## src/rtl/div_mem_pkg.sv

```systemverilog
// Shared types and size helpers for the scratch-memory divider lane sequencer.
package div_mem_pkg;

  typedef enum logic [1:0] {
    IDLE      = 2'd0,
    WAIT_DONE = 2'd1,
    WRITE     = 2'd2,
    GAP       = 2'd3
  } state_t;

  function automatic int num_div(input int lanes_per_line, input int num_lines);
    return lanes_per_line * num_lines;
  endfunction

  function automatic int line_w(input int lanes_per_line, input int data_w);
    return lanes_per_line * data_w;
  endfunction

  function automatic int addr_w(input int num_lines);
    return (num_lines > 1) ? $clog2(num_lines) : 1;
  endfunction

  // Gap counter must hold WT_GAP-1; width stays at least one bit when the gap is zero.
  function automatic int gap_w(input int wt_gap);
    return (wt_gap > 1) ? $clog2(wt_gap) : 1;
  endfunction

endpackage

```

## src/rtl/div_lane_capture.sv

```systemverilog
// One divider lane: sticky done flag plus result snapshot, taken on the first sampled done.
// Snapshot visible one cycle after the sampled done; clear dominates and has no backpressure.
module div_lane_capture #(
  parameter int DATA_W = 32
) (
  input  logic              clk,
  input  logic              reset,
  input  logic              i_clear,
  input  logic              i_sample_en,
  input  logic              i_done,
  input  logic [DATA_W-1:0] i_value,
  output logic              o_done_seen,
  output logic [DATA_W-1:0] o_value
);

  logic              r_seen;
  logic [DATA_W-1:0] r_value;

  always_ff @(posedge clk) begin
    if (reset || i_clear) begin
      r_seen  <= 1'b0;
      r_value <= '0;
    end else if (i_sample_en && i_done && !r_seen) begin
      r_seen  <= 1'b1;
      r_value <= i_value;
    end
  end

  assign o_done_seen = r_seen;
  assign o_value     = r_value;

endmodule

```

## src/rtl/div_lane_mem_sequencer.sv

```systemverilog
// Fans scratch-memory lines out to divider lanes, gathers results, writes them back line by line.
// First write one cycle after the final done; later reads while busy are dropped and flag overrun.
module div_lane_mem_sequencer
  import div_mem_pkg::*;
#(
  parameter  int DATA_W         = 32,
  parameter  int LANES_PER_LINE = 4,
  parameter  int NUM_LINES      = 2,
  parameter  int WT_GAP         = 2,
  localparam int NUM_DIV        = num_div(LANES_PER_LINE, NUM_LINES),
  localparam int LINE_W         = line_w(LANES_PER_LINE, DATA_W),
  localparam int ADDR_W         = addr_w(NUM_LINES),
  localparam int GAP_W          = gap_w(WT_GAP)
) (
  input  logic                        clk,
  input  logic                        reset,
  input  logic                        enable,
  input  logic                        sc_mem_rd_data_rdy,
  input  logic [NUM_LINES*LINE_W-1:0] sc_mem_rd_data,
  input  logic [NUM_DIV-1:0]          div_done,
  input  logic [NUM_DIV*DATA_W-1:0]   div_value,
  output logic [NUM_DIV*DATA_W-1:0]   cdfval_todiv,
  output logic                        div_start,
  output logic                        sc_mem_wt_en,
  output logic [ADDR_W-1:0]           sc_mem_wt_addr,
  output logic [LINE_W-1:0]           sc_mem_wt_data,
  output logic                        busy,
  output logic                        overrun
);

  state_t                     r_state;
  logic [ADDR_W-1:0]          r_line;
  logic [GAP_W-1:0]           r_gap_cnt;
  logic                       r_busy;

  logic                       w_accept;
  logic                       w_sample;
  logic                       w_all_done;
  logic                       w_last_line;
  logic [ADDR_W-1:0]          w_line_inc;
  logic [NUM_DIV-1:0]         w_seen;
  logic [NUM_DIV*DATA_W-1:0]  w_snap;
  logic [NUM_DIV*DATA_W-1:0]  w_snap_nxt;

  assign w_accept    = (r_state == IDLE) && enable && sc_mem_rd_data_rdy;
  // The div_start cycle is excluded so a stale done from the previous job cannot count.
  assign w_sample    = (r_state == WAIT_DONE) && !div_start;
  assign w_all_done  = &(w_seen | (div_done & {NUM_DIV{w_sample}}));
  assign w_last_line = (r_line == ADDR_W'(NUM_LINES - 1));
  assign w_line_inc  = r_line + 1'b1;

  for (genvar k = 0; k < NUM_DIV; k++) begin : g_lane
    div_lane_capture #(
      .DATA_W(DATA_W)
    ) u_cap (
      .clk         (clk),
      .reset       (reset),
      .i_clear     (w_accept),
      .i_sample_en (w_sample),
      .i_done      (div_done[k]),
      .i_value     (div_value[k*DATA_W +: DATA_W]),
      .o_done_seen (w_seen[k]),
      .o_value     (w_snap[k*DATA_W +: DATA_W])
    );
    // Line 0 is written on the same edge the last lanes capture, so bypass their snapshot.
    assign w_snap_nxt[k*DATA_W +: DATA_W] = w_seen[k] ? w_snap[k*DATA_W +: DATA_W]
                                                      : div_value[k*DATA_W +: DATA_W];
  end

  always_ff @(posedge clk) begin
    if (reset) begin
      r_state        <= IDLE;
      r_line         <= '0;
      r_gap_cnt      <= '0;
      r_busy         <= 1'b0;
      cdfval_todiv   <= '0;
      div_start      <= 1'b0;
      sc_mem_wt_en   <= 1'b0;
      sc_mem_wt_data <= '0;
      overrun        <= 1'b0;
    end else begin
      div_start <= 1'b0;
      if (sc_mem_rd_data_rdy && r_busy) overrun <= 1'b1;

      case (r_state)
        IDLE: begin
          if (w_accept) begin
            cdfval_todiv <= sc_mem_rd_data;
            div_start    <= 1'b1;
            r_busy       <= 1'b1;
            r_state      <= WAIT_DONE;
          end
        end

        WAIT_DONE: begin
          if (w_all_done) begin
            r_line         <= '0;
            sc_mem_wt_en   <= 1'b1;
            sc_mem_wt_data <= w_snap_nxt[LINE_W-1:0];
            r_state        <= WRITE;
          end
        end

        WRITE: begin
          sc_mem_wt_en   <= 1'b0;
          sc_mem_wt_data <= '0;
          if (WT_GAP > 0) begin
            r_gap_cnt <= GAP_W'(WT_GAP - 1);
            r_state   <= GAP;
          end else if (w_last_line) begin
            r_busy  <= 1'b0;
            r_state <= IDLE;
          end else begin
            r_line         <= w_line_inc;
            sc_mem_wt_en   <= 1'b1;
            sc_mem_wt_data <= w_snap[w_line_inc*LINE_W +: LINE_W];
            r_state        <= WRITE;
          end
        end

        GAP: begin
          if (r_gap_cnt != '0) begin
            r_gap_cnt <= r_gap_cnt - 1'b1;
          end else if (w_last_line) begin
            r_busy  <= 1'b0;
            r_state <= IDLE;
          end else begin
            r_line         <= w_line_inc;
            sc_mem_wt_en   <= 1'b1;
            sc_mem_wt_data <= w_snap[w_line_inc*LINE_W +: LINE_W];
            r_state        <= WRITE;
          end
        end

        default: r_state <= IDLE;
      endcase
    end
  end

  assign sc_mem_wt_addr = r_line;
  assign busy           = r_busy;

endmodule
```

## config.mk

```make
export PLATFORM = asap7
export DESIGN_NAME = div_lane_mem_sequencer
export DESIGN_NICKNAME = d
export VERILOG_FILES = /design/src/rtl/div_mem_pkg.sv /design/src/rtl/div_lane_capture.sv /design/src/rtl/div_lane_mem_sequencer.sv
export SDC_FILE = /design/constraint.sdc
export NUM_CORES = 1
export LEC_CHECK = 0
export BUFFER_PORTS_ARGS = -buffer_cell BUFx2_ASAP7_75t_R
export CORE_ASPECT_RATIO = 1.25
export CORE_MARGIN = 1
export CORE_UTILIZATION = 35
export CORNER = BC
export CTS_BUF_LIST = BUFx2_ASAP7_75t_R
export CTS_CLUSTER_SIZE = 28
export DETAILED_ROUTE_END_ITERATION = 10
export GPL_ROUTABILITY_DRIVEN = 0
export SYNTH_ARGS = -nofsm -noshare
export SYNTH_HDL_FRONTEND = slang
export SYNTH_SLANG_ARGS = --single-unit
export TNS_END_PERCENT = 20
```

## constraint.sdc

```tcl
# times in ps, capacitances in fF
create_clock -name clk -period 642 [get_ports clk]
set_input_delay 32.1 -clock clk [delete_from_list [all_inputs] [get_ports clk]]
set_output_delay 32.1 -clock clk [all_outputs]
set_load 10 [all_outputs]
```

Yosys cells after proc, flatten, opt, wreduce, memory -nomap -nowiden
Index checks and enable logic that the tools add are counted.
{ "word_totals": {"out_inout_bits": 389, "word_cells": 109, "ff_bits": 656, "inputBits": 524} }
{ "classes": {"bitwise": 3, "eq_ne": 8, "add_sub_neg": 2, "shift": 1, "n_mux": 28, "reduce_logical": 42} }
{ "ops": {"columns": ["op", "n"], "rows": [
  ["$mux W128", 3],
  ["$pmux W128 S3", 1],
  ["$shiftx A256 B9 Y128", 1],
  ["$mux W32", 4],
  ["$logic_and A1 B1 Y1", 20],
  ["$mux W1", 11],
  ["$logic_not A1 Y1", 9],
  ["$and A8 B8 Y8", 1],
  ["$mux W2", 4],
  ["$ne A2 B2 Y1 const B", 4],
  ["$or A8 B8 Y8", 1],
  ["$pmux W2 S4", 1],
  ["$reduce_and A4 Y1", 2],
  ["$reduce_and A8 Y1", 1],
  ["$pmux W1 S2", 3],
  ["$reduce_and A3 Y1", 2],
  ["$reduce_bool A2 Y1", 3],
  ["$eq A2 B2 Y1 const B", 2],
  ["$pmux W1 S3", 1],
  ["$reduce_bool A3 Y1", 1],
  ["$eq A2 B1 Y1 const B", 1],
  ["$logic_not A2 Y1", 1],
  ["$ne A2 B1 Y1 const B", 1],
  ["$reduce_and A2 Y1", 1],
  ["5 further kinds", 5]
]} }

Longest topological paths before layout
Gate-level depths: netlist (run 1).
{ "logic_depth": {"depth_word": 7, "ltp_mapped": 8} }

Cells and area by module
Synthesis (run 1) repeated with hierarchy kept, for this count alone.
{ "hier_totals": {"hier_cells": 3960, "hier_area_um2": 484.668} }
{ "by_module_without_submodules": {"columns": ["module", "cells_each", "seq_area_each_um2", "n_inst", "area_per_inst_um2"], "rows": [
  ["div_lane_mem_sequencer", 2816, 114.307, 1, 331.753],
  ["div_lane_capture", 143, 9.623, 8, 19.114]
]} }

Least setup slack after synthesis (run 1)
No wires, ideal clock.
{ "synth_timing": {"kind": "register to register", "from": "register div_start", "to": "register sc_mem_wt_data[100]", "n_path_buf": 3, "setup_slack_ps": 410.8, "stages_incl_launch_ff": 9, "arrival_ps": 221.1, "cell_sequence": "DFFHQNx1 > NAND2x2 > BUFx6f > OA31x2 > OR4x1 > BUFx4f > BUFx3 > OR4x1 > OA211x2"} }
{ "synth_via": {"elab_chain_len": 7} }
{ "synth_lines": {"columns": ["element", "line", "source"], "rows": [
  ["from (decl)", "div_lane_mem_sequencer.sv:23", "output logic div_start,"],
  ["from (signal assigned)", "div_lane_mem_sequencer.sv:77", "div_start <= 1'b0;"],
  ["from (signal assigned)", "div_lane_mem_sequencer.sv:82", "div_start <= 1'b0;"],
  ["from (signal assigned)", "div_lane_mem_sequencer.sv:89", "div_start <= 1'b1;"],
  ["$logic_not A1 Y1", "div_lane_mem_sequencer.sv:47", "assign w_sample = (r_state == WAIT_DONE) && !div_start;"],
  ["$logic_and A1 B1 Y1", "div_lane_mem_sequencer.sv:47", null],
  ["$and A8 B8 Y8", "div_lane_mem_sequencer.sv:48", "assign w_all_done = &(w_seen | (div_done & {NUM_DIV{w_sample}}));"],
  ["$or A8 B8 Y8", "div_lane_mem_sequencer.sv:48", null],
  ["$reduce_and A8 Y1", "div_lane_mem_sequencer.sv:48", null],
  ["$ne A2 B2 Y1 (no line)", null, null],
  ["$reduce_and A4 Y1 (no line)", null, null],
  ["to (signal assigned)", "div_lane_mem_sequencer.sv:99", "sc_mem_wt_data <= w_snap_nxt[LINE_W-1:0];"],
  ["to (signal assigned)", "div_lane_mem_sequencer.sv:116", "sc_mem_wt_data <= w_snap[w_line_inc*LINE_W +: LINE_W];"],
  ["to (signal assigned)", "div_lane_mem_sequencer.sv:130", "sc_mem_wt_data <= w_snap[w_line_inc*LINE_W +: LINE_W];"],
  ["to (decl)", "div_lane_mem_sequencer.sv:26", "output logic [LINE_W-1:0] sc_mem_wt_data,"]
]} }
No other way between the ends.
A chain may end at the register's enable or synchronous reset.

Worst setup path after layout (run 1)
{ "layout_timing": {"from": "register r_state[0]", "to": "register cdfval_todiv[51]"} }
{ "layout_via": {"elab_chain_len": 4} }
{ "layout_lines": {"columns": ["element", "line", "source"], "rows": [
  ["from (decl)", "div_lane_mem_sequencer.sv:31", "state_t r_state;"],
  ["from (signal assigned)", "div_lane_mem_sequencer.sv:72", "r_state <= IDLE;"],
  ["from (signal assigned)", "div_lane_mem_sequencer.sv:91", "r_state <= WAIT_DONE;"],
  ["from (signal assigned)", "div_lane_mem_sequencer.sv:100", "r_state <= WRITE;"],
  ["$logic_not A2 Y1 (*)", "div_lane_mem_sequencer.sv:45, div_lane_mem_sequencer.sv:85", null],
  ["$logic_and A1 B1 Y1 (2 in a row)", "div_lane_mem_sequencer.sv:45", "assign w_accept = (r_state == IDLE) && enable && sc_mem_rd_data_rdy;"],
  ["$reduce_and A2 Y1 (no line) (*)", null, null],
  ["to (signal assigned)", "div_lane_mem_sequencer.sv:88", "cdfval_todiv <= sc_mem_rd_data;"],
  ["to (decl)", "div_lane_mem_sequencer.sv:22", "output logic [NUM_DIV*DATA_W-1:0] cdfval_todiv,"]
]} }
Every way passes the cells marked *; elsewhere a longest branch is shown, timed or not.

==> results of run 1 <==
-- metal layers --
metal | track usage [%] | part of all wire [%]
M7 | 0.0622 | 0.068
M6 | 0.00872 | 0.051
M5 | 5.20 | 5.6
M4 | 7.92 | 15
M3 | 24.2 | 45
M2 | 27.7 | 34
-- kinds of logic after synthesis --
| kind of cell | Yosys count | synth area share, % |
|---|---|---|
| AO/OA/AOI/OAI | 1170 | 29.5 |
| AND/OR/NAND/NOR | 804 | 16.7 |
| buffers and inverters | 880 | 11.0 |
| flip-flops | 656 | 42.9 |
-- cells in the mapped netlist, drive strengths merged --
cell      n
OR4     138
OA31      9
AND4    130
OA21    387
DFFHQN  656
INV     538
BUF     342
NAND2   516
OR3       3
OA211   384
AOI21     1
OR2       2
AND2      4
AO22    256
AO21    132
NOR2     11
AOI211    1
-- flip-flops by register name, summed over array words and instances (netlist names) --
name                      flops
busy                          1
cdfval_todiv                256
div_start                     1
g_lane.u_cap.o_done_seen      8
g_lane.u_cap.o_value        256
overrun                       1
r_gap_cnt                     1
r_state                       2
sc_mem_wt_addr                1
sc_mem_wt_data              128
sc_mem_wt_en                  1
-- final cells by class --
class,count,share of cell area [%]
Inverter,538,3.54
Tap cell,368,1.61
Clock inverter,28,0.264
Multi-Input combinational cell,1974,30.9
Timing Repair Buffer,3007,33.1
Sequential cell,656,28.7
Clock buffer,172,1.88
-- metrics by stage --
| step | power [mW] | setup slack [ps] |
|---|---|---|
| after floorplan | 2.12 | 411 |
| after global placement | 2.28 | 266 |
| after detailed placement | 2.28 | 269 |
| after CTS | 3.33 | 263 |
| after global routing | 3.59 | 185 |
| final | 3.50 | 183 |
-- power by group through the flow --
stage | combinational [mW] | sequential (mW) | clock, mW
after floorplan | 0.416 | 1.71 | 0
after global placement | 0.568 | 1.71 | 0
after detailed placement | 0.568 | 1.71 | 0
after CTS | 0.692 | 1.65 | 0.987
after global routing | 0.888 | 1.65 | 1.05
final | 0.862 | 1.65 | 0.986
-- path summary, 6_finish.rpt --
| check | startpoint | to | depth (start not counted) |
|---|---|---|---|
| hold reg to reg | busy | busy | 2 |
| setup / recovery | r_state[0] | cdfval_todiv[51] | 5 |
| setup reg to reg | r_state[0] | cdfval_todiv[51] | 5 |
| hold / removal | sc_mem_rd_data[103] | cdfval_todiv[103] | 5 |
-- tightest hold or removal path, stage by stage --
cell	delay, ps
BUFx2	11
BUFx2	12
BUFx2	12
AO22x1	15
BUFx2	13
-- timing repair --
action	in CTS	in global routing
hold buffers	937	1125
setup buffers	0	0
hold endpoints to repair	654	652
==> results.md, run 1 <==
* Outcome: finished with violations
* Violations in the final reports: negative hold slack, max-slew violations
* Post-route cell area at 667 um^2
* Crit path cell chain: AND4x1 -> NOR2x2 -> BUFx6f -> AO22x1 -> BUFx2
* WHS at -17.4 ps
* WP data arrival at 552 ps
* Leak pwr at 418 nW
* Crit-path leading delay family: simple AND/OR/NAND/NOR gates
* Core Util, Final at 52.8%
* CTS H-Tree Depth at 3
* M4 routed WL at 2660 um
* # diodes at 0
* Area after DPL at 502 um^2
* Placed cells at 4480
* Max FO, Critical Path at 115
* I/O pin cnt at 913
* Share of layout cells above drive strength 1 at 63.0%
* PD cells at 5250 mW/mm^2
* Largest area contributor in the netlist: DFFHQNx1
* Commonest non-fill, non-tap cell in the layout: BUFx2
* Largest net degree at the start of global routing at 154
* Max Cap Viol at 0
* R2r setup slk at 183 ps
* Ys Warns at 1
* Fmax at 2180 MHz
* Most frequent cells in the layout: BUFx2 (3146), DFFHQNx1 (653), INVx1 (532)
* Routed wire per std cell at 2.64 um
* Max VDD drop at 0.00213 V
* CP endpoint kind: flip-flop
* Via count at 46961
* Setup TNS at 0 ps
* Resized cells post-CTS at 0
* Total core area at 0.00126 mm^2
* Clk slew on worst S/H paths at 22 ps
* Final ANT Viol Nets at 0
* Via density at 6.96
* Die footprint at 0.00142 mm^2
* First-pass GRT wire length at 22900 um
* Register share of total power at 47.2%
* Synth cell types at 21
* Die width at 33.9 um
* Net count, final at 6817
* M2 wire length at 6100 um
* Fillcell total at 6423
* Syn Nets at 4034
* Routed WL at 17800 um
* M3 Wirelength at 7990 um
* Buf/Inv on CP at 2
* CTS tree: done
* Final cycle utilization of the critical path at 71.4%
* Final setup viols at 0
* Syn Area/Cell at 0.127 um^2
* Top cells by area, synth: DFFHQNx1 (43%), NAND2x1 (10%), OA211x2 (10%), OA21x2 (8.9%), AO22x1 (7.5%)
* CP required at 736 ps
* DP HPWL at 10800 um
* # rows at 147
* Post-Layout Cell Count at 6743
* DIE HEIGHT at 41.9 um
* Clock Path Buffers at 3
* Pins Over Slew Limit at 111
* Worst-Margin Slew at 522 ps
* Clock Skew at 9.79 ps
* RSZ-0062 raised after global routing: no
* Share of the synthesized area in the top cell type at 42.9%
* CTS Buf Count at 116
* Critical Path Source Type: flip-flop
* #FFs+latches synth at 656
* Hold Vio Cnt, Final at 360
* Router iterations before antenna repair at 4
* Switching Share at 30.1%
* Clock network power share at 28.2%
* Sink Count at 656
* HP Class: input pin to flip-flop
* Comb pwr share at 24.6%
* Synth-to-layout area growth at 49.5%
* Iteration-0 DRC Markers at 898
* Vias in the first global route at 36996
* CP peak stage delay at 96 ps
* CP Class: flip-flop to flip-flop
* Sequential cell area fraction in the yosys report at 42.9%
* Number of port buffers at 912
* Initial core utilization at 35.3%
* Total track usage at 13.1%
* Later-pin clock latency in the skew report at 100 ps
* Int Power at 2.45 mW
* Crit path time final at 459 ps
* Multi-input combinational cell area at 206 um^2
* DRC errors left at 0
* CP max stage cell: DFFHQNx1
* FF+latch area at 191 um^2
* Sw power at 1.05 mW
* Mapped cell area at 446 um^2
* Clk root buf: BUFx2
* Mapped Cells at 3510
* GRT Residual Overflow at 0
* Max-slew headroom at -63.2%
Note: power is estimated with default switching activity, not from simulation.
==> run 2, diff against run 1 <==
Clock period 642 ps to 470 ps, I/O delays scaled along.
==> results.md, run 2 (same netlist as run 1, synthesis figures left out) <==
* Reg2reg start: r_state[0] (unchanged)
* Hold path start: sc_mem_rd_data[179] (was sc_mem_rd_data[103])
* Total core area at 0.00126 mm^2 (unchanged)
* R2R Path End: cdfval_todiv[123] (was cdfval_todiv[51])
* HP Class: input pin to flip-flop (unchanged)
* Area after DPL at 504 um^2 (was 502 um^2)
* Final setup viols at 0 (unchanged)
* DP HPWL at 10800 um (about the same)
* Sw power at 1.44 mW (was 1.05 mW)
* # rows at 147 (unchanged)
* R2r setup slk at 99 ps (was 183 ps)
* Share of layout cells above drive strength 1 at 63.2% (was 63.0%)
* DRC errors left at 0 (unchanged)
* Max-slew headroom at -64.3% (was -63.2%)
* CP max stage cell: DFFHQNx1 (unchanged)
* M3 Wirelength at 8140 um (was 7990 um)
* WHS at -27.5 ps (was -17.4 ps)
* CTS tree: done (unchanged)
* WP data arrival at 461 ps (was 552 ps)
* CP endpoint kind: flip-flop (unchanged)
* Worst-Margin Slew at 526 ps (was 522 ps)
* CTS H-Tree Depth at 3 (unchanged)
* Final ANT Viol Nets at 0 (unchanged)
* Router iterations before antenna repair at 4 (unchanged)
* Crit-path leading delay family: flip-flops (was simple AND/OR/NAND/NOR gates)
* Max FO, Critical Path at 102 (was 115)
* M2 wire length at 6050 um (was 6100 um)
* PD cells at 7150 mW/mm^2 (was 5250 mW/mm^2)
* Sink Count at 656 (unchanged)
* Critical Path Source Type: flip-flop (unchanged)
* Path depth of the worst reg2reg path at 7 (was 5)
* Placed cells at 4494 (was 4480)
* Hold path cells at 5 (unchanged)
* Synth-to-layout area growth at 50.2% (was 49.5%)
* Max VDD drop at 0.00310 V (was 0.00213 V)
* Commonest non-fill, non-tap cell in the layout: BUFx2 (unchanged)
* Crit path time final at 371 ps (was 459 ps)
* Crit-path most repeated cell: BUFx2
* Int Power at 3.35 mW (was 2.45 mW)
* Routed WL at 17800 um (about the same)
* Register share of total power at 47.1% (was 47.2%)
* Violations in the final reports: negative hold slack, max-slew violations (unchanged)
* Die footprint at 0.00142 mm^2 (unchanged)
* Max Cap Viol at 0 (unchanged)
* CP peak stage delay at 93 ps (was 96 ps)
* Number of port buffers at 912 (unchanged)
* Clk root buf: BUFx2 (unchanged)
* # diodes at 0 (unchanged)
* Net count, final at 6844 (was 6817)
* CP Class: flip-flop to flip-flop (unchanged)
* CP required at 560 ps (was 736 ps)
* Routed wire per std cell at 2.63 um (was 2.64 um)
* Leak pwr at 423 nW (was 418 nW)
* Outcome: finished with violations (unchanged)
* Die width at 33.9 um (unchanged)
* First-pass GRT wire length at 23000 um (was 22900 um)
* Clock Skew at 10.2 ps (was 9.79 ps)
* Buf/Inv on CP at 4 (was 2)
* Total track usage at 13.2% (was 13.1%)
* Crit path cell chain: AND4x1 -> BUFx2 -> AND2x4 -> BUFx3 -> AO22x1 -> BUFx2 -> BUFx2 (was AND4x1 -> NOR2x2 -> BUFx6f -> AO22x1 -> BUFx2)
* Vias in the first global route at 37256 (was 36996)
* Initial core utilization at 35.3% (unchanged)
* Most frequent cells in the layout: BUFx2 (3159), DFFHQNx1 (653), INVx1 (532) (was BUFx2 (3146), DFFHQNx1 (653), INVx1 (532))
* Setup TNS at 0 ps (unchanged)
* M4 routed WL at 2690 um (was 2660 um)
* Later-pin clock latency in the skew report at 102 ps (was 100 ps)
* Clk slew on worst S/H paths at 21 ps (was 22 ps)
* Pins Over Slew Limit at 88 (was 111)
* Via count at 46842 (was 46961)
* Iteration-0 DRC Markers at 894 (was 898)
* Clock Path Buffers at 3 (unchanged)
* Comb pwr share at 24.5% (was 24.6%)
* DIE HEIGHT at 41.9 um (unchanged)
* I/O pin cnt at 913 (unchanged)
* Switching Share at 30.1% (about the same)
* Fmax at 2690 MHz (was 2180 MHz)
* Post-Layout Cell Count at 6772 (was 6743)
* Post-route cell area at 670 um^2 (was 667 um^2)
* Clock network power share at 28.4% (was 28.2%)
* Hold Vio Cnt, Final at 415 (was 360)
* CTS Buf Count at 116 (unchanged)
* Largest net degree at the start of global routing at 149 (was 154)
* RSZ-0062 raised after global routing: no (unchanged)
* Final cycle utilization of the critical path at 79.0% (was 71.4%)
* Hold EP: cdfval_todiv[179] (was cdfval_todiv[103])
* Via density at 6.92 (was 6.96)
* GRT Residual Overflow at 0 (unchanged)
run 2: cell count changes in the layout (fill, tap and decap cells not counted):
cell / before / now
INVx3: 6 / 5
BUFx2: 3146 / 3159
BUFx3: 19 / 26
INVx4: 1 / 4
INVx2: 26 / 24
BUFx6f: 13 / 20
BUFx16f: 1 / 3
run 2: worst max path at each step:
stage	from	to	slack (ps)	cells after the start
6_report	r_state[0]	cdfval_todiv[123]	99	7
5_1_grt	r_state[0]	cdfval_todiv[123]	99	7
4_1_cts	r_state[1]	sc_mem_wt_data[105]	125	5
3_5_place_dp	r_state[1]	sc_mem_wt_data[109]	130	5
3_3_place_gp	r_state[1]	sc_mem_wt_data[116]	134	5
2_1_floorplan	div_start	sc_mem_wt_data[100]	239	8
run 2: worst register-to-register path: stages, from the launching register on:
cell	delay (ps)
DFFHQNx1	93
AND4x1	53
BUFx2	19
AND2x4	20
BUFx3	52
AO22x1	96
BUFx2	15
BUFx2	12
run 2: timing repair:
item / CTS / global route
gates resized for setup: 0 / 0
setup buffers: 0 / 0
endpoints found under the setup margin: 0 / 0
hold buffers: 941 / 1132
hold endpoints to repair: 654 / 652
run 2: cell type report:
cell class,instances,area [um^2]
Tap cell,368,10.7
Fill cell,6381,594
Sequential cell,656,191
Timing Repair Buffer,3034,224
Inverter,538,23.6
Clock inverter,28,1.84
Multi-Input combinational cell,1974,206
Clock buffer,174,12.7
run 2: routing by layer:
layer	track usage [%]	up-vias	part of all wire (%)
M7	0.401	-	0.11
M6	0.0261	8	0.045
M5	4.90	15	5.1
M4	8.15	667	15
M3	24.4	3668	46
M2	27.8	24773	34
M1	-	17711	-
run 2: metrics by stage:
stage               hold WS (ps)  power (mW)  utilization, %  setup slack (ps)
floorplan                   27.9        2.90               -               239
global placement            39.4        3.11            39.8               134
detailed placement          39.6        3.11            39.8               130
CTS                        -70.8        4.57            46.4               125
global route               -43.7        4.92            53.0              98.6
finish                     -27.5        4.80            53.0              98.8
run 2: power by group through the flow:
stage                     clock network [mW]  logic (mW)  registers (mW)
after floorplan                            0       0.568            2.33
after global placement                     0       0.772            2.34
after detailed placement                   0       0.773            2.34
final                                   1.36        1.18            2.26
after CTS                               1.37       0.943            2.26
after global routing                    1.45        1.21            2.26
==> run 3, diff against run 2 <==
Clock period 470 ps to 350 ps, I/O delays scaled along.
==> results.md, run 3 (same netlist as run 1, synthesis figures left out) <==
* CP Class: flip-flop to flip-flop (unchanged)
* M2 wire length at 5990 um (was 6050 um)
* Fmax at 3060 MHz (was 2690 MHz)
* Total Power at 6.50 mW (was 4.80 mW)
* CP peak stage delay at 65 ps (was 93 ps)
* Buf/Inv on CP at 2 (was 4)
* Clk root buf: BUFx2 (unchanged)
* # rows at 147 (unchanged)
* Final ANT Viol Nets at 0 (unchanged)
* # diodes at 0 (unchanged)
* HP Class: input pin to flip-flop (unchanged)
* Violations in the final reports: negative hold slack (was negative hold slack, max-slew violations)
* Later-pin clock latency in the skew report at 101 ps (was 102 ps)
* Crit path time final at 326 ps (was 371 ps)
* Crit-path leading delay family: simple AND/OR/NAND/NOR gates (was flip-flops)
* Sink Count at 656 (unchanged)
* Routed WL at 18100 um (was 17800 um)
* Crit path cell chain: BUFx3 -> OA31x2 -> OR4x2 -> BUFx6f -> OR4x1 -> OA211x2 (was AND4x1 -> BUFx2 -> AND2x4 -> BUFx3 -> AO22x1 -> BUFx2 -> BUFx2)
* M3 Wirelength at 8270 um (was 8140 um)
* CTS tree: done (unchanged)
* RSZ-0062 raised after global routing: no (unchanged)
* Commonest non-fill, non-tap cell in the layout: BUFx2 (unchanged)
* Clock Skew at 10.0 ps (was 10.2 ps)
* Final cycle utilization of the critical path at 93.2% (was 79.0%)
* CTS H-Tree Depth at 3 (unchanged)
* I/O pin cnt at 913 (unchanged)
* DRC errors left at 0 (unchanged)
* Largest net degree at the start of global routing at 129 (was 149)
* M4 routed WL at 2750 um (was 2690 um)
* Pins Over Slew Limit at 0 (was 88)
* DIE HEIGHT at 41.9 um (unchanged)
* Worst-Margin Slew at 284 ps (was 526 ps)
* Clk slew on worst S/H paths at 21 ps (about the same)
* WP data arrival at 418 ps (was 461 ps)
* First-pass GRT wire length at 23200 um (was 23000 um)
* Initial core utilization at 35.3% (unchanged)
* Number of port buffers at 912 (unchanged)
* Setup TNS at 0 ps (unchanged)
* Leak pwr at 429 nW (was 423 nW)
* Critical Path Source Type: flip-flop (unchanged)
* GRT Residual Overflow at 0 (unchanged)
* CP endpoint kind: flip-flop (unchanged)
* Routed wire per std cell at 2.65 um (was 2.63 um)
* PD cells at 9610 mW/mm^2 (was 7150 mW/mm^2)
* Die footprint at 0.00142 mm^2 (unchanged)
* DP HPWL at 11400 um (was 10800 um)
* Iteration-0 DRC Markers at 928 (was 894)
* CP required at 442 ps (was 560 ps)
* Share of layout cells above drive strength 1 at 63.5% (was 63.2%)
* Max layer used: M7 (unchanged)
* Most frequent cells in the layout: BUFx2 (3188), DFFHQNx1 (653), INVx1 (532) (was BUFx2 (3159), DFFHQNx1 (653), INVx1 (532))
* Resized cells post-CTS at 0 (unchanged)
* Outcome: finished with violations (unchanged)
* Max FO, Critical Path at 62 (was 102)
* Synth-to-layout area growth at 51.6% (was 50.2%)
* Final setup viols at 0 (unchanged)
* WHS at -34.4 ps (was -27.5 ps)
* Vias in the first global route at 37678 (was 37256)
* CP max stage cell: DFFHQNx1 (unchanged)
* Total track usage at 13.4% (was 13.2%)
* CTS Buf Count at 116 (unchanged)
* Max-slew headroom at 11.4% (was -64.3%)
* Total core area at 0.00126 mm^2 (unchanged)
* Clock Path Buffers at 3 (unchanged)
* Max VDD drop at 0.00372 V (was 0.00310 V)
* Hold Vio Cnt, Final at 542 (was 415)
* Via density at 6.95 (was 6.92)
* Max Cap Viol at 0 (unchanged)
* Router iterations before antenna repair at 4 (unchanged)
* Die width at 33.9 um (unchanged)
* Via count at 47521 (was 46842)
* Net count, final at 6898 (was 6844)
[run 3: cell types whose count changed in the layout (fill, tap and decap cells not counted)]
cell and change:
CKINVDCx6p67 +1, BUFx2 +29, BUFx16f -3, INVx4 -2, BUFx3 +26, BUFx24 +1, BUFx6f +11, INVx2 -1
CKINVDCx5p33 +1
[run 3: report_power, final]
part,switching [mW],total [mW],internal (mW)
sequential,0.0621,3.03,2.97
clock,1.17,1.89,0.721
combinational,0.743,1.58,0.837
[run 3: what timing repair did]
action,CTS,global route
hold endpoints to repair,654,653
hold buffers,950,1142
setup buffers,0,0
[run 3: path summary, 6_finish.rpt]
path                      startpoint            endpoint  slack (ps)  cells past startpoint
setup / recovery          r_state[0]  sc_mem_wt_data[19]          24                      6
hold / removal    sc_mem_rd_data[48]    cdfval_todiv[48]         -34                      5
setup reg to reg          r_state[0]  sc_mem_wt_data[19]          24                      6
hold reg to reg                 busy                busy          52                      2
[run 3: tightest hold or removal path: stages]
cell,delay (ps)
BUFx2,11
BUFx2,12
BUFx2,12
AO22x1,14
BUFx2,12
[run 3: layer usage]
metal	vias up	global-route usage [%]
M1	17828	-
M2	25135	27.6
M3	3778	25.0
M4	736	8.22
M5	28	4.97
M6	16	0.0218
M7	-	0.128
[run 3: final cells by class]
type	count	area, um^2
Tap cell	368	10.7
Clock inverter	27	2.27
Multi-Input combinational cell	1974	206
Fill cell	6207	588
Sequential cell	656	191
Timing Repair Buffer	3088	228
Clock buffer	184	13.4
Inverter	538	23.6
[run 3: through the flow]
step,area (um^2),setup WS (ps),util [%],cells
finish,676,23.7,53.5,6835
global route,676,24.8,53.5,6835
CTS,593,67.0,46.9,5693
floorplan,446,119,-,3510
global placement,508,68.3,40.2,4532
detailed placement,508,66.4,40.2,4532
